--- src/rtl/gpio_pkg.sv ---
// GPIO input conditioning: shared constants.
// Register addresses and pin count used by the debounce block.
package gpio_pkg;

  localparam int unsigned GPIO_PIN_COUNT = 8;

  localparam int unsigned GPIO_IN_STATE   = 32'h00;
  localparam int unsigned GPIO_IN_RISE_EN = 32'h01;
  localparam int unsigned GPIO_IN_FALL_EN = 32'h02;
  localparam int unsigned GPIO_IN_PENDING = 32'h03;
  localparam int unsigned GPIO_IN_RAWSYNC = 32'h04;

endpackage

--- src/rtl/gpio_debounce_bit.sv ---
// One pin: two-flop synchroniser, stability counter, debounced level.
// db_next_o is the level db_o will take on the coming edge.
module gpio_debounce_bit #(
  parameter int unsigned N = 4
) (
  input  logic clk_i,
  input  logic rst_ni,
  input  logic raw_i,
  output logic sync_o,
  output logic db_o,
  output logic db_next_o
);

  localparam int unsigned CW = $clog2(N + 1);
  localparam logic [CW-1:0] CNT_MAX = CW'(N - 1);

  logic          sync_a_q;
  logic          sync_b_q;
  logic          db_q;
  logic          db_d;
  logic [CW-1:0] cnt_q;
  logic [CW-1:0] cnt_d;

  // Count consecutive cycles the synced level differs from db.
  always_comb begin
    db_d  = db_q;
    cnt_d = cnt_q;
    if (sync_b_q == db_q) begin
      cnt_d = '0;
    end else if (cnt_q == CNT_MAX) begin
      db_d  = sync_b_q;
      cnt_d = '0;
    end else begin
      cnt_d = cnt_q + 1'b1;
    end
  end

  // Synchroniser, counter and debounced level registers.
  always_ff @(posedge clk_i or negedge rst_ni) begin
    if (!rst_ni) begin
      sync_a_q <= 1'b0;
      sync_b_q <= 1'b0;
      db_q     <= 1'b0;
      cnt_q    <= '0;
    end else begin
      sync_a_q <= raw_i;
      sync_b_q <= sync_a_q;
      db_q     <= db_d;
      cnt_q    <= cnt_d;
    end
  end

  assign sync_o    = sync_b_q;
  assign db_o      = db_q;
  assign db_next_o = db_d;

endmodule

--- src/rtl/gpio_input_debounce.sv ---
// GPIO input conditioning: per-pin debounce, edge detect,
// bus-visible enables and W1C pending register driving IRQ.
module gpio_input_debounce
  import gpio_pkg::*;
#(
  parameter int unsigned BITS            = 16,
  parameter int unsigned ADDRESS_BITS    = 8,
  parameter int unsigned CLK_FREQ        = 12000000,
  parameter int unsigned DEBOUNCE_CYCLES = 120000
) (
  input  logic                    CLK,
  input  logic                    RSTb,
  input  logic [ADDRESS_BITS-1:0] ADDRESS,
  input  logic [BITS-1:0]         DATA_IN,
  output logic [BITS-1:0]         DATA_OUT,
  input  logic                    WR,
  input  logic [7:0]              RAW_PINS,
  output logic [7:0]              CLEAN_PINS,
  output logic                    IRQ
);

  localparam int unsigned P = GPIO_PIN_COUNT;

  logic [P-1:0] sync_b;
  logic [P-1:0] db;
  logic [P-1:0] db_next;
  logic [P-1:0] rise;
  logic [P-1:0] fall;
  logic [P-1:0] set;
  logic [P-1:0] clr;

  logic [P-1:0] rise_en_q;
  logic [P-1:0] rise_en_d;
  logic [P-1:0] fall_en_q;
  logic [P-1:0] fall_en_d;
  logic [P-1:0] pend_q;
  logic [P-1:0] pend_d;

  logic sel_state;
  logic sel_rise;
  logic sel_fall;
  logic sel_pend;
  logic sel_raw;

  logic [P-1:0]    rdata;
  logic [BITS-1:0] unused_data;

  assign unused_data = DATA_IN;

  for (genvar i = 0; i < P; i++) begin : g_pin
    gpio_debounce_bit #(
      .N(DEBOUNCE_CYCLES)
    ) u_bit (
      .clk_i    (CLK),
      .rst_ni   (RSTb),
      .raw_i    (RAW_PINS[i]),
      .sync_o   (sync_b[i]),
      .db_o     (db[i]),
      .db_next_o(db_next[i])
    );
  end

  assign rise = ~db & db_next;
  assign fall = db & ~db_next;
  assign set  = (rise & rise_en_q) | (fall & fall_en_q);

  assign sel_state = (ADDRESS == ADDRESS_BITS'(GPIO_IN_STATE));
  assign sel_rise  = (ADDRESS == ADDRESS_BITS'(GPIO_IN_RISE_EN));
  assign sel_fall  = (ADDRESS == ADDRESS_BITS'(GPIO_IN_FALL_EN));
  assign sel_pend  = (ADDRESS == ADDRESS_BITS'(GPIO_IN_PENDING));
  assign sel_raw   = (ADDRESS == ADDRESS_BITS'(GPIO_IN_RAWSYNC));

  // Register writes; a new edge outranks a same-cycle W1C.
  always_comb begin
    rise_en_d = rise_en_q;
    fall_en_d = fall_en_q;
    clr       = '0;
    if (WR && sel_rise) rise_en_d = DATA_IN[P-1:0];
    if (WR && sel_fall) fall_en_d = DATA_IN[P-1:0];
    if (WR && sel_pend) clr = DATA_IN[P-1:0];
    pend_d = (pend_q & ~clr) | set;
  end

  // Control and status registers.
  always_ff @(posedge CLK or negedge RSTb) begin
    if (!RSTb) begin
      rise_en_q <= '0;
      fall_en_q <= '0;
      pend_q    <= '0;
    end else begin
      rise_en_q <= rise_en_d;
      fall_en_q <= fall_en_d;
      pend_q    <= pend_d;
    end
  end

  // Read mux; unmapped addresses return zero.
  always_comb begin
    rdata = '0;
    unique case (1'b1)
      sel_state: rdata = db;
      sel_rise:  rdata = rise_en_q;
      sel_fall:  rdata = fall_en_q;
      sel_pend:  rdata = pend_q;
      sel_raw:   rdata = sync_b;
      default:   rdata = '0;
    endcase
  end

  assign DATA_OUT   = BITS'(rdata);
  assign CLEAN_PINS = db;
  assign IRQ        = |pend_q;

endmodule

--- config.mk ---
export PLATFORM = asap7
export DESIGN_NAME = gpio_input_debounce
export DESIGN_NICKNAME = d
export VERILOG_FILES = /design/src/rtl/gpio_pkg.sv /design/src/rtl/gpio_debounce_bit.sv /design/src/rtl/gpio_input_debounce.sv
export SDC_FILE = /design/constraint.sdc
export NUM_CORES = 1
export LEC_CHECK = 0
export BUFFER_PORTS_ARGS = -buffer_cell BUFx2_ASAP7_75t_R
export CAP_MARGIN = 20
export CORE_UTILIZATION = 25
export CORNER = TC
export DETAILED_ROUTE_END_ITERATION = 8
export GPL_TIMING_DRIVEN = 0
export MAX_ROUTING_LAYER = M5
export PLACE_DENSITY_LB_ADDON = 0.08
export SYNTH_ARGS = -nofsm -noshare
export SYNTH_HDL_FRONTEND = slang
export SYNTH_HIERARCHICAL = 1
export SYNTH_MINIMUM_KEEP_SIZE = 0
export SYNTH_SLANG_ARGS = --single-unit
--- constraint.sdc ---
# times in ps, capacitances in fF
create_clock -name CLK -period 440 [get_ports CLK]
set_clock_uncertainty 5 [all_clocks]
set_input_delay 88 -clock CLK [delete_from_list [all_inputs] [get_ports CLK]]
set_output_delay 88 -clock CLK [all_outputs]
set_load 0.5 [all_outputs]
== Word-level counts from Yosys, hierarchy flattened ==
Index checks and enable logic that the tools add are counted.

* Register bits after elaboration: 184
* Latch bits: 0
* Memory bits (writable): 0
* Bits in read-only memories: 0
* Bits of input ports: 35
* Output and inout bits: 25
* Word-level logic and storage cells: 112
* Memories kept: 0

* Add/sub/neg operators: 8
* Multiply operators: 0
* Divide/modulo/power cells: 0
* Order comparisons: 0
* Equality and inequality tests: 20
* Shifts and indexed selects: 0
* Multiplexer cells: 34
* Bitwise logic cells: 10
* Reduce and logical (&&, ||, !) cells: 5

{| class="wikitable"
|+ Operator list
! cell !! number
|-
| 17-bit 2-to-1 mux || 16
|-
| 17-bit by 1-bit adder with 17-bit output, second input constant || 8
|-
| 17-bit equality test, second input constant || 8
|-
| 8-bit bitwise AND || 5
|-
| 8-bit case mux with 5 select lines || 1
|-
| 8-bit NOT || 3
|-
| 8-bit by 2-bit equality test with 1-bit output, second input constant || 2
|-
| 1-bit 2-to-1 mux || 16
|-
| 8-bit OR || 2
|-
| 1-bit equality test || 8
|-
| 8-bit by 1-bit equality test with 1-bit output, second input constant || 1
|-
| 8-bit by 3-bit equality test with 1-bit output, second input constant || 1
|-
| 8-bit logical NOT || 1
|-
| 8-bit 2-to-1 mux || 1
|-
| 8-bit OR reduction || 1
|-
| 1-bit logical AND || 3
|}

== Depth between registers and ports, before layout ==
* Depth in word-level cells: 8
* Gate-level depth with buffers: 8
* Mapped depth without buffers: 7

== Cells and area by module ==
Netlist, hierarchy kept.

{| class="wikitable"
|+ Modules (own cells, without submodules)
! module !! instances !! cells an instance !! area each (um^2) !! sequential area each (um^2)
|-
| gpio_debounce_bit || 8 || 93 || 14.697 || 7.582
|-
| gpio_input_debounce || 1 || 172 || 23.576 || 9.098
|}

== Worst setup path after synthesis ==
Ideal clock, no wire load.

* Path type: reg2reg
* Start point: register g_pin[3].u_bit.cnt_q[0]
* End point: register pend_q[3]
* Setup time: 27.0 ps
* Arrival time: 299.0 ps
* Data required time: 408.0 ps
* Slack: 109.1 ps
* Cell stages (with the launch flop): 8
* Period minus slack after synthesis: 330.9 ps
* Cells stage by stage: DFFASRHQNx1 OR5x1 BUFx6f OR5x1 OR3x1 OA21x2 OR3x1 NAND3x1

* Longest elaborated chain between the ends: 8

{| class="wikitable"
|+ Ends and longest elaborated chain
! what !! RTL line !! text
|-
| start, declared || gpio_debounce_bit.sv:21 || <nowiki>logic [CW-1:0] cnt_q;</nowiki>
|-
| start signal, assigned || gpio_debounce_bit.sv:49 || <nowiki>cnt_q <= cnt_d;</nowiki>
|-
| 17-bit equality test (*) || gpio_debounce_bit.sv:30 || <nowiki>end else if (cnt_q == CNT_MAX) begin</nowiki>
|-
| 1-bit 2-to-1 mux (*) || gpio_debounce_bit.sv:30 ||
|-
| 1-bit 2-to-1 mux (*) || gpio_debounce_bit.sv:28 || <nowiki>if (sync_b_q == db_q) begin</nowiki>
|-
| via db_next[3] || gpio_input_debounce.sv:26 || <nowiki>logic [P-1:0] db_next;</nowiki>
|-
| 8-bit NOT || gpio_input_debounce.sv:64 || <nowiki>assign fall = db & ~db_next;</nowiki>
|-
| 8-bit bitwise AND || gpio_input_debounce.sv:64 ||
|-
| 8-bit bitwise AND || gpio_input_debounce.sv:65 || <nowiki>assign set = (rise & rise_en_q) | (fall & fall_en_q);</nowiki>
|-
| 8-bit OR (*) || gpio_input_debounce.sv:65 ||
|-
| 8-bit OR (*) || gpio_input_debounce.sv:81 || <nowiki>pend_d = (pend_q & ~clr) | set;</nowiki>
|-
| via pend_d[3] || gpio_input_debounce.sv:37 || <nowiki>logic [P-1:0] pend_d;</nowiki>
|-
| end signal, assigned || gpio_input_debounce.sv:93 || <nowiki>pend_q <= pend_d;</nowiki>
|-
| end, declared || gpio_input_debounce.sv:36 || <nowiki>logic [P-1:0] pend_q;</nowiki>
|}

The timed path passes the listed nets; every way through them passes the cells marked *.
A chain may end at the register's enable or synchronous reset.

== Worst setup path in the final report ==
* Start point: input ADDRESS[5]
* End point: output DATA_OUT[7]

* Longest elaborated chain between the ends: 2

{| class="wikitable"
|+ Ends and longest elaborated chain
! what !! RTL line !! text
|-
| start, declared || gpio_input_debounce.sv:13 || <nowiki>input logic [ADDRESS_BITS-1:0] ADDRESS,</nowiki>
|-
| 8-bit by 3-bit equality test with 1-bit output, or another cell as far along || gpio_input_debounce.sv:71 || <nowiki>assign sel_raw = (ADDRESS == ADDRESS_BITS'(GPIO_IN_RAWSYNC));</nowiki>
|-
| 8-bit case mux with 5 select lines (*) || gpio_input_debounce.sv:100 || <nowiki>unique case (1'b1)</nowiki>
|-
| end, declared || gpio_input_debounce.sv:15 || <nowiki>output logic [BITS-1:0] DATA_OUT,</nowiki>
|}

Every way passes the cells marked *; elsewhere a longest branch is shown, timed or not.

==> run_results.csv <==
group,metric,value,unit
sta,hold_violations,0,
routing,ant_nets,0,
routing,drt_first_pass_iters,4,
yosys,avgSynthCellArea,0.154,µm²
final_layout,diodes,0,
sta,timing.fmax,2.58,GHz
critical_path,rr_worst_depth,7,
final_layout,fin_cells,1357,
cts,tritoncts,"built",
yosys,ys_warn_count,40,
die,core,557,µm²
critical_path,arrival,295,ps
placement,dpl-instance-area,158,µm²
grt,grt_pass1_vias,8518,
placement,gp_congestion,0.598,
cts,worstSkewPairLatency,87,ps
critical_path,crit_buf_inv,2,
sta,setup_tns,0,ps
grt,grt_max_degree,70,
yosys,netlist_instances,916,
sta,slew_headroom,57.1,%
yosys,ys_seq_elements,184,
die,die_area,664,µm²
die,io_pins,60,
routing,routed_wl,3010,µm
placement,dp_cells,1317,
sta,fin_crit_sh,88.1,%
placement,dpl.hpwl,2040,µm
pwr,leakagePower,0.122,µW
routing,vias,9352,
final_layout,final_cell_area,167,µm²
cts,cts_resized,0,
sta,timing.hold.ws,16.1,ps
placement,dp_slack,49.7,ps
routing,drc,0,
grt,grt_usage,7.31,%
final_layout,area_delta_synth_final,18.0,%
job,cap_violations,0,
die,start_util,25.3,%
die,dieWidth,25.8,µm
cts,clock-sinks,184,
sta,setup_ws,52.4,ps
routing,drt_first_iter_violations,176,
yosys,postSynth.asyncResetShare,100,%
critical_path,r2r_slack,87,ps
critical_path,worstReg2RegStart,"g_pin[3].u_bit/cnt_q[0]",
critical_path,path_delay_family,"simple AND/OR/NAND/NOR gates",
yosys,ys_types,33,
hold_path,min-delay-start,"RAW_PINS[0]",
sta,slew_violations,0,
routing,viasPerCell,6.89,
routing,wl_per_cell,2.22,µm
cts,clock-root-buffer,"BUFx8",
critical_path,worstPathCellList,"BUFx2, NOR3x1, AND5x1, AO22x1, AO221x1, BUFx2",
cts,cts_max_level,4,
yosys,syn-cell-area,141,µm²
cts,clk_pin_slew,13,ps
critical_path,r2r_end,"pend_q[3]",
placement,numPortBuffers,43,
hold_path,min_path_cells,2,
cts,cts_buffers,17,
final_layout,final_layout_size_suffix_gt1_share,25.5,%
sta,period_needed,388,ps
hold_path,hold_end,"g_pin[0].u_bit/sync_a_q",
die,die_h,25.8,µm
critical_path,start_kind,"input pin",
hold_path,hold_class,"input pin to flop",
critical_path,cpPeakStageDelay,70,ps
sta,rsz0062_at_grt,"no",
pwr,peakVddDrop,2.60,mV
sta,setup_viol,0,
critical_path,cp_max_fo,7,
critical_path,path_class,"input pin to output pin",
critical_path,cp_common_cell,"BUFx2",
grt,grt_pass1_wl,4670,µm
critical_path,crit_slowest_cell,"AND5x1",
yosys,yosysSeqAreaShare,49.4,%
critical_path,required,347,ps
grt,grt_overflow,0,
yosys,synth-main-ff-cell,"DFFASRHQNx1",
cts,cts_buffer_depth,2,
final_layout,nNetsFinal,1206,
outcome,status,"finished, final reports clean",
pwr,power_density,5740,nW/µm²
sta,tightest_slew,137,ps
critical_path,worstSetupEndpointType,"output pin",
final_layout,n_fill_cell,2574,
die,rows,87,
## through the flow
stage	total power, µW	util, %
floorplan	382	-
global placement	406	28.3
detailed placement	407	28.4
CTS	973	29.9
global route	994	29.9
finish	956	29.9
## routing by layer
| metal | track usage [%] | share of wire, % | routed length [µm] | up-vias |
|---|---|---|---|---|
| M7 | - | 0 | 0 | - |
| M6 | - | 0 | 0 | 0 |
| M4 | 1.83 | 4.0 | 120 | 60 |
| M2 | 13.4 | 46 | 1370 | 5505 |
| M3 | 10.3 | 47 | 1410 | 236 |
| M5 | 2.16 | 3.4 | 103 | 0 |
| M1 | - | - | - | 3551 |
## worst reg2reg max path, stage by stage, from the launching register on
cell and delay (ps):
DFFASRHQNx1 75, OR5x1 56, BUFx6f 25, OR5x1 59, OR3x1 33, OA21x2 21, OR3x1 34, NAND3x1 17
## layout by cell type (no fill, tap or decap), drive strengths merged, types with 10 or more instances in the layout
| cell | count |
|---|---|
| AND3 | 74 |
| OA21 | 41 |
| DFFASRHQN | 184 |
| NOR3 | 17 |
| OR4 | 24 |
| INV | 96 |
| AO21 | 17 |
| OR2 | 32 |
| OAI21 | 40 |
| AND2 | 32 |
| XNOR2 | 16 |
| XOR2 | 16 |
| AND4 | 10 |
| NAND2 | 75 |
| OA211 | 24 |
| BUF | 118 |
| TIEHI | 184 |
| OR5 | 48 |
| OR3 | 74 |
## power by group
part           total (µW)  internal, µW  switching [µW]
clock network         555           354             201
registers             333           322            11.7
logic                67.8          26.8            40.9
## registers in the layout, indices dropped and copies added, names as in the netlist
name and count:
fall_en_q 8, g_pin.u_bit/db_o 8, g_pin.u_bit/cnt_q 136, rise_en_q 8
g_pin.u_bit/sync_o 8, pend_q 8, g_pin.u_bit/sync_a_q 8
## layout make-up
cell class	instances	area, µm²	share of cell area [%]
plain buffers	36	3.73	2.24
clock buffers	28	7.41	4.45
clock inverters	3	0.219	0.131
inverters	93	4.16	2.49
multi-input cells	593	63.1	37.9
flip-flops and latches	184	69.8	41.9
well taps	174	5.07	3.05
tie cells	192	8.40	5.04
repair buffers	54	4.74	2.85
## kinds of logic (layout without fill, tap and decap cells)
group | count (synthesis) | in the layout | synth area share, %
simple gates | 408 | 408 | 28.2
other cells | 10 | 192 | 0.310
flops | 184 | 184 | 49.4
compound gates | 153 | 153 | 12.8
xor+xnor | 32 | 32 | 3.64
buf+inv | 129 | 214 | 5.59
## cells in the mapped netlist (17+ instances only)
| library cell | n | area, µm² |
|---|---|---|
| OR5x1 | 48 | 5.60 |
| OA211x2 | 24 | 2.80 |
| OR3x1 | 74 | 6.47 |
| DFFASRHQNx1 | 184 | 69.8 |
| INVx1 | 91 | 3.98 |
| OA21x2 | 41 | 4.18 |
| AND3x1 | 74 | 6.47 |
| OAI21x1 | 40 | 4.67 |
| AO21x1 | 17 | 1.49 |
| OR2x2 | 32 | 2.80 |
| AND2x2 | 32 | 2.80 |
| BUFx2 | 24 | 1.75 |
| NOR3x1 | 17 | 2.73 |
| NAND2x1 | 73 | 6.39 |
## what timing repair did
item	4_1_cts	5_1_grt
endpoints found under the hold margin	10	0
setup buffers	0	0
hold buffers	9	0
## how the worst max path moves through the flow
stage,end,cells after the start,slack [ps],startpoint
final,DATA_OUT[7],6,52,ADDRESS[5]
after global placement,g_pin[7].u_bit/cnt_q[9],1,-33,RSTb
after detailed placement,DATA_OUT[5],6,50,ADDRESS[5]
after CTS,DATA_OUT[5],6,50,ADDRESS[5]
after global routing,DATA_OUT[7],6,43,ADDRESS[5]
after floorplan,pend_q[3],7,109,g_pin[3].u_bit/cnt_q[0]
Note: power is estimated with default switching activity, not from simulation.
